File: config.mk
export PLATFORM = ihp-sg13g2
export DESIGN_NAME = bit_skip_scheduler
export DESIGN_NICKNAME = d
export VERILOG_FILES = /design/src/rtl/bit_skip_scheduler.sv
export SDC_FILE = /design/constraint.sdc
export NUM_CORES = 1
export LEC_CHECK = 0
export ABC_AREA = 1
export BUFFER_PORTS_ARGS = -buffer_cell sg13g2_buf_2
export CAP_MARGIN = 30
export CORE_AREA = 20 20 86 89
export DETAILED_ROUTE_END_ITERATION = 8
export DIE_AREA = 0 0 106 109
export PLACE_DENSITY = 0.77
export SLEW_MARGIN = 40
export SYNTH_ARGS = -nofsm -noshare
export SYNTH_HDL_FRONTEND = slang
export SYNTH_SLANG_ARGS = --single-unit
export TNS_END_PERCENT = 50
File: constraint.sdc
create_clock -name clk -period 3.5 [get_ports clk]
set_input_delay 0.35 -clock clk [delete_from_list [all_inputs] [get_ports clk]]
set_output_delay 0.35 -clock clk [all_outputs]
set_load 0.05 [all_outputs]
File: src/rtl/bit_skip_scheduler.sv
// bit_skip_scheduler
// Serializes a 5-bit essential-bit mask into one beat per set bit, MSB first.
// Each beat carries the MSB-first position of the highest remaining bit; an
// all-zero mask yields a single "zero" beat so operand accounting stays aligned.
//
// Handshake: a transfer happens on a rising edge where valid and ready are both
// high. in_ready may depend combinationally on out_ready, because a new mask
// can load in the same cycle the last beat of the previous mask retires.
// out_* depend on registers only. While out_valid is high and out_ready is low,
// every output holds.
module bit_skip_scheduler #(
    parameter int TAG_W = 8
) (
    input  logic             clk,
    input  logic             reset,
    input  logic             in_valid,
    output logic             in_ready,
    input  logic [4:0]       in_mask,
    input  logic [TAG_W-1:0] in_tag,
    output logic             out_valid,
    input  logic             out_ready,
    output logic [2:0]       out_pos,
    output logic [2:0]       out_idx,
    output logic             out_last,
    output logic             out_zero,
    output logic [TAG_W-1:0] out_tag,
    output logic             busy
);

    logic             active_q, active_d;
    logic [4:0]       rem_q, rem_d;
    logic             zf_q, zf_d;
    logic [TAG_W-1:0] tag_q, tag_d;
    logic [2:0]       idx_q, idx_d;

    logic [2:0] pos;
    logic       single_bit;
    logic       last;
    logic       retire;
    logic       load;

    // Priority-encode the highest remaining bit into an MSB-first position.
    always_comb begin
        pos = 3'd0;
        if (rem_q[4])      pos = 3'd0;
        else if (rem_q[3]) pos = 3'd1;
        else if (rem_q[2]) pos = 3'd2;
        else if (rem_q[1]) pos = 3'd3;
        else if (rem_q[0]) pos = 3'd4;
    end

    assign single_bit = (rem_q != 5'd0) && ((rem_q & (rem_q - 5'd1)) == 5'd0);
    assign last       = zf_q | single_bit;
    assign retire     = active_q & out_ready;
    assign in_ready   = ~active_q | (retire & last);
    assign load       = in_valid & in_ready;

    assign out_valid = active_q;
    assign out_pos   = pos;
    assign out_idx   = idx_q;
    assign out_last  = active_q & last;
    assign out_zero  = zf_q;
    assign out_tag   = tag_q;
    assign busy      = active_q;

    // Next-state: a load wins over a retiring last beat; otherwise retire
    // either consumes the top bit or returns the scheduler to idle.
    always_comb begin
        active_d = active_q;
        rem_d    = rem_q;
        zf_d     = zf_q;
        tag_d    = tag_q;
        idx_d    = idx_q;
        if (load) begin
            active_d = 1'b1;
            rem_d    = in_mask;
            zf_d     = (in_mask == 5'd0);
            tag_d    = in_tag;
            idx_d    = 3'd0;
        end else if (retire) begin
            if (last) begin
                active_d = 1'b0;
                rem_d    = 5'd0;
                zf_d     = 1'b0;
                idx_d    = 3'd0;
            end else begin
                rem_d = rem_q & ~(5'b10000 >> pos);
                idx_d = idx_q + 3'd1;
            end
        end
    end

    // State registers; reset discards any mask in flight.
    always_ff @(posedge clk or posedge reset) begin
        if (reset) begin
            active_q <= 1'b0;
            rem_q    <= 5'd0;
            zf_q     <= 1'b0;
            tag_q    <= '0;
            idx_q    <= 3'd0;
        end else begin
            active_q <= active_d;
            rem_q    <= rem_d;
            zf_q     <= zf_d;
            tag_q    <= tag_d;
            idx_q    <= idx_d;
        end
    end

endmodule

File: ihp-sg13g2_excerpts/config.mk
# From ihp-sg13g2/config.mk (excerpt)
# The design's config.mk overrides what is set with ?=.
export DONT_USE_CELLS += \
sg13g2_lgcp_1 \
sg13g2_sighold \
sg13g2_slgcp_1 \
sg13g2_dfrbp_2
export CORE_MARGIN ?= 17.5
export PLACE_DENSITY ?= 0.65
export MIN_ROUTING_LAYER    ?= Metal2
export MAX_ROUTING_LAYER    ?= Metal5
File: ihp-sg13g2_excerpts/tech.lef
# From ihp-sg13g2/lef/sg13g2_tech.lef (excerpt)
LAYER Metal2
  TYPE ROUTING ;
  DIRECTION VERTICAL ;
  PITCH 0.48 ;
  WIDTH 0.20 ;
END Metal2
LAYER Metal3
  TYPE ROUTING ;
  DIRECTION HORIZONTAL ;
  PITCH 0.42 ;
  WIDTH 0.20 ;
END Metal3
LAYER Metal4
  TYPE ROUTING ;
  DIRECTION VERTICAL ;
  PITCH 0.48 ;
  WIDTH 0.20 ;
END Metal4
LAYER Metal5
  TYPE ROUTING ;
  DIRECTION HORIZONTAL ;
  PITCH 0.42 ;
  WIDTH 0.20 ;
END Metal5
# From ihp-sg13g2/lef/sg13g2_stdcell.lef (excerpt)
SITE CoreSite
  CLASS CORE ;
  SIZE 0.48 BY 3.78 ;
END CoreSite
File: ihp-sg13g2_excerpts/setRC.tcl
# From ihp-sg13g2/setRC.tcl (excerpt)
# Resistance in kohm and capacitance in pF, per um of wire. Final timing uses extracted values instead.
set_layer_rc -layer Metal2 -resistance 2.53519E-03 -capacitance 1.69121E-04
set_layer_rc -layer Metal3 -resistance 1.54329E-03 -capacitance 1.82832E-04
set_layer_rc -layer Metal4 -resistance 6.31424E-04 -capacitance 1.66454E-04
set_layer_rc -layer Metal5 -resistance 6.84051E-04 -capacitance 8.57431E-05
set_wire_rc -signal -resistance 2.07259E-03 -capacitance 1.73072E-04
set_wire_rc -clock -resistance 2.48603E-03 -capacitance 1.44812E-04
File: ihp-sg13g2_excerpts/cells.lib
/* An excerpt, not the whole library; the values are those that the flow read. It holds, for a
   selection of cell families, the type with the most instances after synthesis of run 1. Some cells
   of the worst setup path after layout of run 1 are included. Delay tables are given for some arcs
   of that path, cut to the rows and columns near its slews and loads. Other cells, attributes and
   tables are omitted. */
/* ihp-sg13g2/lib/sg13g2_stdcell_typ_1p20V_25C.lib */
library (sg13g2_stdcell_typ_1p20V_25C) {
  delay_model : table_lookup;
  capacitive_load_unit (1,pf);
  leakage_power_unit : "1pW";
  time_unit : "1ns";
  voltage_unit : "1V";
  nom_temperature : 25;
  nom_voltage : 1.2;
  operating_conditions (sg13g2_stdcell_typ_1p20V_25C) {
    process : 1;
    temperature : 25;
    voltage : 1.2;
  }
  lu_table_template (TIMING_DELAY_7x7ds1) {
    variable_1 : input_net_transition;
    variable_2 : total_output_net_capacitance;
  }
  cell (sg13g2_buf_2) {
    area : 9.072;
    pin (X) {
      direction : "output";
      function : "A";
      timing () {
        related_pin : "A";
        timing_sense : positive_unate;
        timing_type : combinational;
        cell_fall (TIMING_DELAY_7x7ds1) {
          index_1 ("0.0186, 0.0966");
          index_2 ("0.0468, 0.078, 0.1296");
          values ( \
            "0.122568, 0.157706, 0.215185", \
            "0.160149, 0.195372, 0.252816" \
          );
        }
      }
    }
    pin (A) {
      direction : "input";
      capacitance : 0.00261926;
      rise_capacitance : 0.002663;
      fall_capacitance : 0.00257552;
    }
  }
  cell (sg13g2_dfrbpq_1) {
    area : 48.9888;
    cell_leakage_power : 510.516;
    pin (Q) {
      direction : "output";
      function : "IQ";
      timing () {
        related_pin : "CLK";
        timing_sense : non_unate;
        timing_type : rising_edge;
        cell_rise (TIMING_DELAY_7x7ds1) {
          index_1 ("0.0186, 0.0966");
          index_2 ("0.0234, 0.039");
          values ( \
            "0.221556, 0.264872", \
            "0.259702, 0.303134" \
          );
        }
      }
    }
    pin (CLK) {
      direction : "input";
      capacitance : 0.00276968;
      rise_capacitance : 0.00296935;
      fall_capacitance : 0.00253673;
    }
    pin (D) {
      direction : "input";
      capacitance : 0.00141962;
      rise_capacitance : 0.00140953;
      fall_capacitance : 0.00142972;
    }
    pin (RESET_B) {
      direction : "input";
      capacitance : 0.00508666;
      rise_capacitance : 0.00509659;
      fall_capacitance : 0.00507838;
    }
    ff (IQ,IQN) {
      clear : "RESET_B'";
      clocked_on : "CLK";
      next_state : "D";
    }
  }
  cell (sg13g2_inv_1) {
    area : 5.4432;
    cell_leakage_power : 63.0032;
    pin (Y) {
      direction : "output";
      function : "!(A)";
      timing () {
        related_pin : "A";
        timing_sense : negative_unate;
        timing_type : combinational;
        cell_fall (TIMING_DELAY_7x7ds1) {
          index_1 ("0.0186, 0.0966");
          index_2 ("0.001, 0.0234");
          values ( \
            "0.0198838, 0.0721482", \
            "0.0396842, 0.11785" \
          );
        }
      }
    }
    pin (A) {
      direction : "input";
      capacitance : 0.00286745;
      rise_capacitance : 0.0029192;
      fall_capacitance : 0.00281571;
    }
  }
  cell (sg13g2_nand2_1) {
    area : 7.2576;
    cell_leakage_power : 81.2456;
    pin (Y) {
      direction : "output";
      function : "!(A*B)";
      timing () {
        related_pin : "A";
        timing_sense : negative_unate;
        timing_type : combinational;
        cell_rise (TIMING_DELAY_7x7ds1) {
          index_1 ("0.0966, 0.174, 0.3294, 0.6408");
          index_2 ("0.001, 0.0234");
          values ( \
            "0.0437056, 0.129513", \
            "0.0541793, 0.163308", \
            "0.0673349, 0.215685", \
            "0.0822709, 0.29173" \
          );
        }
      }
    }
    pin (A) {
      direction : "input";
      capacitance : 0.00288593;
      rise_capacitance : 0.00292764;
      fall_capacitance : 0.00284422;
    }
    pin (B) {
      direction : "input";
      capacitance : 0.00297812;
      rise_capacitance : 0.00309603;
      fall_capacitance : 0.0028602;
    }
  }
  cell (sg13g2_nand3_1) {
    area : 9.072;
    pin (Y) {
      direction : "output";
      function : "!(A*B*C)";
      timing () {
        related_pin : "B";
        timing_sense : negative_unate;
        timing_type : combinational;
        cell_rise (TIMING_DELAY_7x7ds1) {
          index_1 ("0.0186, 0.0966");
          index_2 ("0.001, 0.0234");
          values ( \
            "0.0295372, 0.0930953", \
            "0.057047, 0.136423" \
          );
        }
      }
    }
    pin (A) {
      direction : "input";
      capacitance : 0.00287977;
      rise_capacitance : 0.00291574;
      fall_capacitance : 0.0028438;
    }
    pin (B) {
      direction : "input";
      capacitance : 0.00300949;
      rise_capacitance : 0.00311491;
      fall_capacitance : 0.00290407;
    }
    pin (C) {
      direction : "input";
      capacitance : 0.00297917;
      rise_capacitance : 0.00310025;
      fall_capacitance : 0.00285809;
    }
  }
  cell (sg13g2_nor2_2) {
    area : 10.8864;
    pin (Y) {
      direction : "output";
      function : "!(A+B)";
      timing () {
        related_pin : "A";
        timing_sense : negative_unate;
        timing_type : combinational;
        cell_fall (TIMING_DELAY_7x7ds1) {
          index_1 ("0.0186, 0.0966, 0.174");
          index_2 ("0.001, 0.0234");
          values ( \
            "0.0236448, 0.0508169", \
            "0.0488899, 0.091966", \
            "0.0630889, 0.119788" \
          );
        }
      }
    }
    pin (A) {
      direction : "input";
      capacitance : 0.00580332;
      rise_capacitance : 0.0057576;
      fall_capacitance : 0.00584904;
    }
    pin (B) {
      direction : "input";
      capacitance : 0.00560432;
      rise_capacitance : 0.00575112;
      fall_capacitance : 0.00545751;
    }
  }
  cell (sg13g2_nor2b_1) {
    area : 9.072;
    cell_leakage_power : 130.258;
    pin (Y) {
      direction : "output";
      function : "!(A+!B_N)";
      timing () {
        related_pin : "A";
        timing_sense : negative_unate;
        timing_type : combinational;
        cell_rise (TIMING_DELAY_7x7ds1) {
          index_1 ("0.0186, 0.0966");
          index_2 ("0.001, 0.0234");
          values ( \
            "0.035322, 0.168088", \
            "0.0582541, 0.20336" \
          );
        }
      }
    }
    pin (A) {
      direction : "input";
      capacitance : 0.00292348;
      rise_capacitance : 0.00299738;
      fall_capacitance : 0.00284958;
    }
    pin (B_N) {
      direction : "input";
      capacitance : 0.00226593;
      rise_capacitance : 0.00229613;
      fall_capacitance : 0.00223574;
    }
  }
}
# Cells and area after synthesis of run 1, for the excerpt's cell types
# synth_cells_by_type
cell,count,area_um2
nand2_1,20,145.2
dfrbpq_1,18,881.8
nor2b_1,10,90.7
inv_1,10,54.4
nand3_1,5,45.4
nor2_2,1,10.9
types not in the excerpt (16),43,480.8
all cells,107,1709.2

# Worst setup path after layout of run 1, arc by arc
# Extracted parasitics: loads include the wires, and delays are computed at the effective capacitance, not at the whole load.
# layout_launch
kind,reg-to-output
launch_clock_arrival_ns,0.1936
# layout_path_arcs
cell,arc,edges,input_wire_delay_ns,in_slew_ns,fanout,load_pF,arc_delay_ns,t_out_ns
dfrbpq_1,CLK->Q,rise->rise,0.0000,0.0616,6,0.0269,0.2522,0.4458
nor2_2,A->Y,rise->fall,0.0002,0.1148,3,0.0119,0.0748,0.5207
nor2b_1,A->Y,fall->rise,0.0000,0.0464,1,0.0090,0.0922,0.6129
nor2b_2,A->Y,rise->fall,0.0001,0.0928,1,0.0038,0.0434,0.6564
nand3_1,B->Y,fall->rise,0.0000,0.0274,2,0.0091,0.0562,0.7127
nand3_1,A->Y,rise->fall,0.0001,0.0573,6,0.0218,0.1881,0.9009
nand2_1,A->Y,fall->rise,0.0001,0.2010,1,0.0034,0.0690,0.9700
inv_1,A->Y,rise->fall,0.0000,0.0560,3,0.0149,0.0695,1.0395
buf_2,A->X,fall->fall,0.0001,0.0583,1,0.0548,0.1501,1.1897
# layout_capture
t_arrival_ns,1.1907
t_required_ns,3.1500
path_slack_ns,1.9593

==> reports/results.md, run 1 <==
Routing
- 793 — via count
- 0 — ANT nets after route
- 4 — detailed-routing iteration count for the pre-antenna-repair pass
- 0 — DRC
- 3.44 mm — Total Routed Length
- 5.29 — vias per cell
- 59 — DR iter-0 viols
- 22.9 µm — post-detailed-route wirelength per cell

Clock network
- done — CTS tree
- 0 — count of cells resized by post-cts repair
- 2 — H-tree depth
- 0 — hold_buf cts
- 0 — Post-CTS Repair Setup Buffers
- 190 ps — insertion delay of the later-clocked pin in the worst-skew pair
- 18 — CTS sink count
- sg13g2_buf_2 — CTS root buffer
- 5 — number of buffers inserted during clock tree synthesis
- 2 — number of buffers on the longest clock path
- 60 ps — clock-pin slew on the worst setup and hold paths

Pwr
- 4.80 mV — Peak VDD IR
- 508 mW/mm² — cell area power density
- 143 nW — leakage power
- 0.00106 W — total power consumption of the routed design

Timing
- 0 — number of max-fanout violations in the final report
- 0 ps — setup TNS after final layout
- false — RSZ-0062 raised after global routing
- 85.5% — Rel. slew slack
- 0 — final-report setup violation count
- 321 ps — hold slack final
- 363 ps — slew at the pin closest to its max-slew limit
- 0 — count of final max-slew check failures
- 1540 ps — final critical-path required period
- 7.78 ps — worst clock skew
- 0 — Fin. Hold Viols
- 44.0% — post-route clock period utilization
- 649 MHz — maximum clock rate

Worst setup path
- output port — Setup crit end kind
- nor2_2 > nor2b_1 > nor2b_2 > nand3_1 > nand3_1 > nand2_1 > inv_1 > buf_2 — series of cell instances along the critical path
- 2050 ps — Worst R2R Setup Slack
- 2 — worst path buffer plus inverter count
- out_tag[2]$_DFFE_PP0P_ — terminus of the critical flop-to-flop path
- 1190 ps — crit path DAT
- 250 ps — highest cell delay on the worst timing path
- 8 — logic depth of the worst setup path including buffers
- 8 — length in cells of the worst reg-to-reg path
- 3150 ps — Crit path required time
- reg2out — critical path type
- rem_q[1]$_DFFE_PP0P_ — source of the worst register-to-register timing path
- rem_q[1]$_DFFE_PP0P_ — critical path startpoint
- register — sort of element at the start of the critical path
- sg13g2_nand3_1 — cell mode on critical path
- simple AND/OR/NAND/NOR gates — top cell family by delay on the critical path
- 6 — crit path max fanout
- in_ready — capture point of the worst path
- sg13g2_dfrbpq_1 — CP max-delay cell

Final layout
- 49.3% — final core utilization
- 167 — final-stage net count
- 882 µm² — register area
- sg13g2_buf_2 — leading cell type in the layout, fill and taps excluded
- 21.9% — layout overhead on the synthesized area
- 0 — diode count
- 30.7% — fraction of layout cells with a size suffix above 1
- sg13g2_buf_2 (40), sg13g2_nand2_1 (20), sg13g2_dfrbpq_1 (18), sg13g2_inv_1 (12), sg13g2_nor2b_1 (10) — leading cell types in the layout, fill and taps excluded
- 0.00208 mm² — final std cell area, no fill
- 261 — fillers
- 729 µm² — area of the multi-input gates

Placement
- 2.86 mm — DPL Wire Length
- 35 — number of input and output port buffers inserted
- 0.579 — weighted congestion at the end of routability-driven global placement
- 0.00203 mm² — area of placed instances

Synthesis
- 107 — cell count after synthesis
- 51.6% — share of the synthesized area in the top cell type
- sg13g2_dfrbpq_1 — dominant synthesized flop cell
- 124 — syn_nets
- sg13g2_dfrbpq_1 (52%), sg13g2_mux2_1 (8.5%), sg13g2_nand2_1 (8.5%) — largest cells by area after synthesis
- 16.0 µm² — Mapped Avg Cell Area
- 0.00171 mm² — mapped cell area
- 51.6% — register area share after synthesis
- 18 — number of register bits inferred by synthesis
- sg13g2_dfrbpq_1 — area leader, netlist
- 1 — number of warnings printed during yosys synthesis
- 22 — number of library cell types mapped by synthesis

Outcome
- completed — status

Global routing
- 4.52% — Total Routing Usage GR
- 823 — number of global-route vias before repair
- 0 — antenna violations before repair
- 9 — largest net degree at the start of global routing
- 5.44 mm — first-pass GRT wire length
- 0 — sum of overflow across all layers after global routing

Floorplanning
- 17 — Row Count
- 109 µm — Chip Height
- 40.4% — Initial Util
- 36 — io pins
- 0.0116 mm² — floorplan die area
- 106 µm — Die Span X
- 0.00423 mm² — Core Footprint
- 0 — n_taps

Hold path
- reg2reg — worst min-delay path category

Flow run
- 0 — count of maximum capacitance violations

## flip-flops by register name, indices dropped and copies added (netlist names)
register and flops:
out_tag 8, rem_q 5, out_idx 3, busy 1, out_zero 1
## kinds of logic (layout without fill, tap and decap cells)
group           count (synthesis)  count (layout)  synth area share (%)
mux                             8               8                  8.49
xor+xnor                        2               2                  1.70
buf+inv                        14              57                  5.73
compound gates                  8               8                  4.25
simple gates                   57              57                  28.2
flops                          18              18                  51.6
## synthesized netlist by cell type, types with 2 or more instances
cell type        count
sg13g2_a21oi_1       5
sg13g2_nor2_1        9
sg13g2_inv_4         2
sg13g2_nand2_2       2
sg13g2_nor3_1        2
sg13g2_nand4_1       4
sg13g2_mux2_1        8
sg13g2_inv_1        10
sg13g2_nand3_1       5
sg13g2_nor2b_1      10
sg13g2_dfrbpq_1     18
sg13g2_o21ai_1       3
sg13g2_nand2_1      20
## where the power goes
part	switching, W	internal [W]
combinational	0.000350	0.000181
sequential	0.0000431	0.000408
clock	0.0000460	0.0000301
## layout make-up
cell class / instances / share of cell area, %
Multi-Input combinational cell: 75 / 35.0
Clock inverter: 2 / 0.523
Inverter: 12 / 3.66
Clock buffer: 5 / 2.18
Timing Repair Buffer: 38 / 16.3
Sequential cell: 18 / 42.3
## worst register-to-register path: stages (launching register included)
cell and delay (ps):
sg13g2_dfrbpq_1 250, sg13g2_nor2_2 70, sg13g2_nor2b_1 90, sg13g2_nor2b_2 40, sg13g2_nand3_1 60, sg13g2_nand3_1 190, sg13g2_nand3_1 170, sg13g2_buf_1 240
sg13g2_mux2_1 210
## per-layer routing
| metal | wire length (µm) | share of wire (%) | track usage, % |
|---|---|---|---|
| Metal5 | 0 | 0 | 0 |
| Metal4 | 39 | 1.1 | 0 |
| Metal2 | 1780 | 52 | 11.2 |
| Metal3 | 1620 | 47 | 7.32 |
## how the worst min path moves through the flow
| stage | depth (start not counted) | startpoint | end |
|---|---|---|---|
| final | 2 | out_zero$_DFFE_PP0P_ | out_zero$_DFFE_PP0P_ |
| after floorplan | 2 | rem_q[4]$_DFFE_PP0P_ | rem_q[4]$_DFFE_PP0P_ |
| after global routing | 2 | in_tag[0] | out_tag[0]$_DFFE_PP0P_ |
| after CTS | 2 | out_zero$_DFFE_PP0P_ | out_zero$_DFFE_PP0P_ |
| after global placement | 2 | out_zero$_DFFE_PP0P_ | out_zero$_DFFE_PP0P_ |
| after detailed placement | 2 | out_zero$_DFFE_PP0P_ | out_zero$_DFFE_PP0P_ |
## per-stage QoR
step,setup WS (ps),std cells
final,1960,150
after detailed placement,2090,143
after floorplan,2110,107
after CTS,1950,150
after global placement,2190,143
after global routing,1820,150
(Power assumes the default switching activity.)
==> inputs of run 2 (changes only) <==
==> constraint.sdc (replaced) <==
create_clock -name clk -period 1.5 [get_ports clk]
set_input_delay 0.15 -clock clk [delete_from_list [all_inputs] [get_ports clk]]
set_output_delay 0.15 -clock clk [all_outputs]
set_load 0.05 [all_outputs]
==> run 2 against run 1 <==
Net effect: worst setup slack got worse by 1800 ps; clock skew fell by 4.1 ps; combinational power rose by 130%; total power rose by 130%; highest routed layer unchanged; sequential cell count did not move; register-to-register slack got worse by 1900 ps; utilization barely moved; non-clock buffer count did not move; largest power group unchanged.
==> reports/results.md, run 2 (same netlist as run 1, synthesis figures left out) <==
Worst setup path
- rem_q[1]$_DFFE_PP0P_ — source of the worst register-to-register timing path
- reg2reg — critical path type
- 1410 ps — crit path DAT, +220 ps
- 8 — crit path max fanout, +2
- 160 ps — Worst R2R Setup Slack, -1890 ps
- out_tag[7]$_DFFE_PP0P_ — terminus of the critical flop-to-flop path
- 8 — length in cells of the worst reg-to-reg path, unchanged
- register — Setup crit end kind
- register — sort of element at the start of the critical path
- 1570 ps — Crit path required time, -1580 ps

Routing
- 0 — DRC, unchanged
- 5.35 — vias per cell, +1.3%
- 803 — via count, +1.3%
- 1.72 mm — wl on Metal2, -3.7%
- Metal4 — highest metal layer used by the detailed router
- 1.60 mm — detailed-routed wire length on Metal3, -1.2%
- 73 µm — Routed Metal4 length, +87%
- 4 — detailed-routing iteration count for the pre-antenna-repair pass, unchanged
- 3.39 mm — Total Routed Length, -1.5%
- 22.6 µm — post-detailed-route wirelength per cell, -1.5%
- 0 — ANT nets after route, unchanged
- 86 — DR iter-0 viols, +46%

Global routing
- 0 — antenna violations before repair, unchanged
- 835 — number of global-route vias before repair, +1.5%
- 9 — largest net degree at the start of global routing, unchanged
- 5.34 mm — first-pass GRT wire length, -1.9%
- 0 — sum of overflow across all layers after global routing, unchanged
- 4.44% — Total Routing Usage GR, -0.081 points

Final layout
- 150 — final cell count without fillers, unchanged
- sg13g2_buf_2 (41), sg13g2_nand2_1 (20), sg13g2_dfrbpq_1 (18), sg13g2_inv_1 (12), sg13g2_nor2b_1 (10) — leading cell types in the layout, fill and taps excluded
- 0 — diode count, unchanged
- 31.3% — fraction of layout cells with a size suffix above 1, +0.67 points
- sg13g2_buf_2 — leading cell type in the layout, fill and taps excluded
- 167 — final-stage net count, unchanged
- 8 — max reg flops, unchanged
- 0.00208 mm² — final std cell area, no fill, about the same
- 49.3% — final core utilization, about the same
- 22.0% — layout overhead on the synthesized area, about the same

Flow run
- 0 — count of maximum capacitance violations, unchanged

Timing
- 0 — count of final max-slew check failures, unchanged
- 0 — final-report setup violation count, unchanged
- 147 ps — hold slack final, -175 ps
- 344 ps — slew at the pin closest to its max-slew limit, -18.8 ps
- 1340 ps — final critical-path required period
- 0 — number of max-fanout violations in the final report, unchanged
- false — RSZ-0062 raised after global routing
- 89.5% — post-route clock period utilization
- 3.70 ps — worst clock skew, -4.08 ps
- 86.3% — Rel. slew slack, +0.75 points
- 745 MHz — maximum clock rate
- 0 ps — setup TNS after final layout, unchanged
- 0 — Fin. Hold Viols, unchanged

Placement
- 143 — dpl cells, unchanged
- 0.00203 mm² — area of placed instances, unchanged
- 0.584 — weighted congestion at the end of routability-driven global placement, +0.95%
- 35 — number of input and output port buffers inserted, unchanged
- 2.85 mm — DPL Wire Length, -0.41%

Floorplanning
- 0 — n_taps, unchanged
- 106 µm — Die Span X, unchanged
- 109 µm — Chip Height, unchanged
- 40.4% — Initial Util, unchanged
- 0.0116 mm² — floorplan die area, unchanged
- 0.00423 mm² — Core Footprint, unchanged
- 36 — io pins, unchanged
- 17 — Row Count, unchanged

Clock network
- 180 ps — insertion delay of the later-clocked pin in the worst-skew pair, about the same
- 50 ps — clock-pin slew on the worst setup and hold paths, about the same
- 0 — hold_buf cts, unchanged
- 18 — CTS sink count, unchanged
- sg13g2_buf_2 — CTS root buffer
- 2 — number of buffers on the longest clock path, unchanged
- done — CTS tree
- 2 — H-tree depth, unchanged
- 5 — number of buffers inserted during clock tree synthesis, unchanged

Hold path
- in_mask[4] — startpoint of the most critical hold path
- 3 — worst hold path depth, +1
- rem_q[4]$_DFFE_PP0P_ — capture endpoint of the worst hold path
- in2reg — worst min-delay path category

Pwr
- 13.7 mV — Peak VDD IR, +180%
- 1180 mW/mm² — cell area power density, +130%
- 146 nW — leakage power, +2.0%

Outcome
- completed — status

[run 2: stage by stage]
stage | setup slack [ps] | total power [W]
after floorplan | 110 | 0.00198
after global placement | 178 | 0.00229
after detailed placement | 99.6 | 0.00231
after CTS | 87.7 | 0.00248
after global routing | 71.7 | 0.00260
final | 157 | 0.00247
[run 2: layout make-up]
type / instances / area [µm²]
timing repair buffer: 38 / 341
clock inverter: 2 / 10.9
inverter: 12 / 76.2
sequential: 18 / 882
clock buffer: 5 / 45.4
fill: 251 / 2140
multi-input combinational: 75 / 729
[run 2: worst max-delay path, stage by stage (launching register included)]
cell             delay (ps)
sg13g2_dfrbpq_1         240
sg13g2_nor2_2            90
sg13g2_nor2b_1           50
sg13g2_nor2b_2           50
sg13g2_nand3_1          120
sg13g2_nand3_1          130
sg13g2_nand3_1          200
sg13g2_buf_2            190
sg13g2_mux2_1           160
[run 2: per-layer routing]
metal | global-route usage [%] | up-vias
Metal3 | 7.23 | 14
Metal5 | 0 | -
Metal4 | 0 | 0
Metal2 | 10.9 | 345
Metal1 | - | 444
[run 2: timing repair]
action	in CTS	in global routing
setup endpoints to repair	0	4
hold endpoints to repair	0	0
gates resized for setup	0	1
setup buffers	0	0
[run 2: power by group]
part	total, W	switching [W]	internal, W
logic	0.00124	0.000815	0.000423
clock network	0.000171	0.000101	0.0000701
registers	0.00106	0.000107	0.000951
total	0.00247	0.00102	0.00144
[run 2: worst max path at each step]
stage | endpoint | startpoint | slack, ps | depth (start not counted)
4_1_cts | out_tag[7]$_DFFE_PP0P_ | rem_q[1]$_DFFE_PP0P_ | 90 | 7
3_5_place_dp | out_tag[0]$_DFFE_PP0P_ | rem_q[1]$_DFFE_PP0P_ | 100 | 8
3_3_place_gp | out_tag[1]$_DFFE_PP0P_ | rem_q[1]$_DFFE_PP0P_ | 180 | 7
2_1_floorplan | rem_q[0]$_DFFE_PP0P_ | rem_q[4]$_DFFE_PP0P_ | 110 | 7
6_report | out_tag[7]$_DFFE_PP0P_ | rem_q[1]$_DFFE_PP0P_ | 160 | 8
5_1_grt | in_ready | rem_q[1]$_DFFE_PP0P_ | 70 | 8
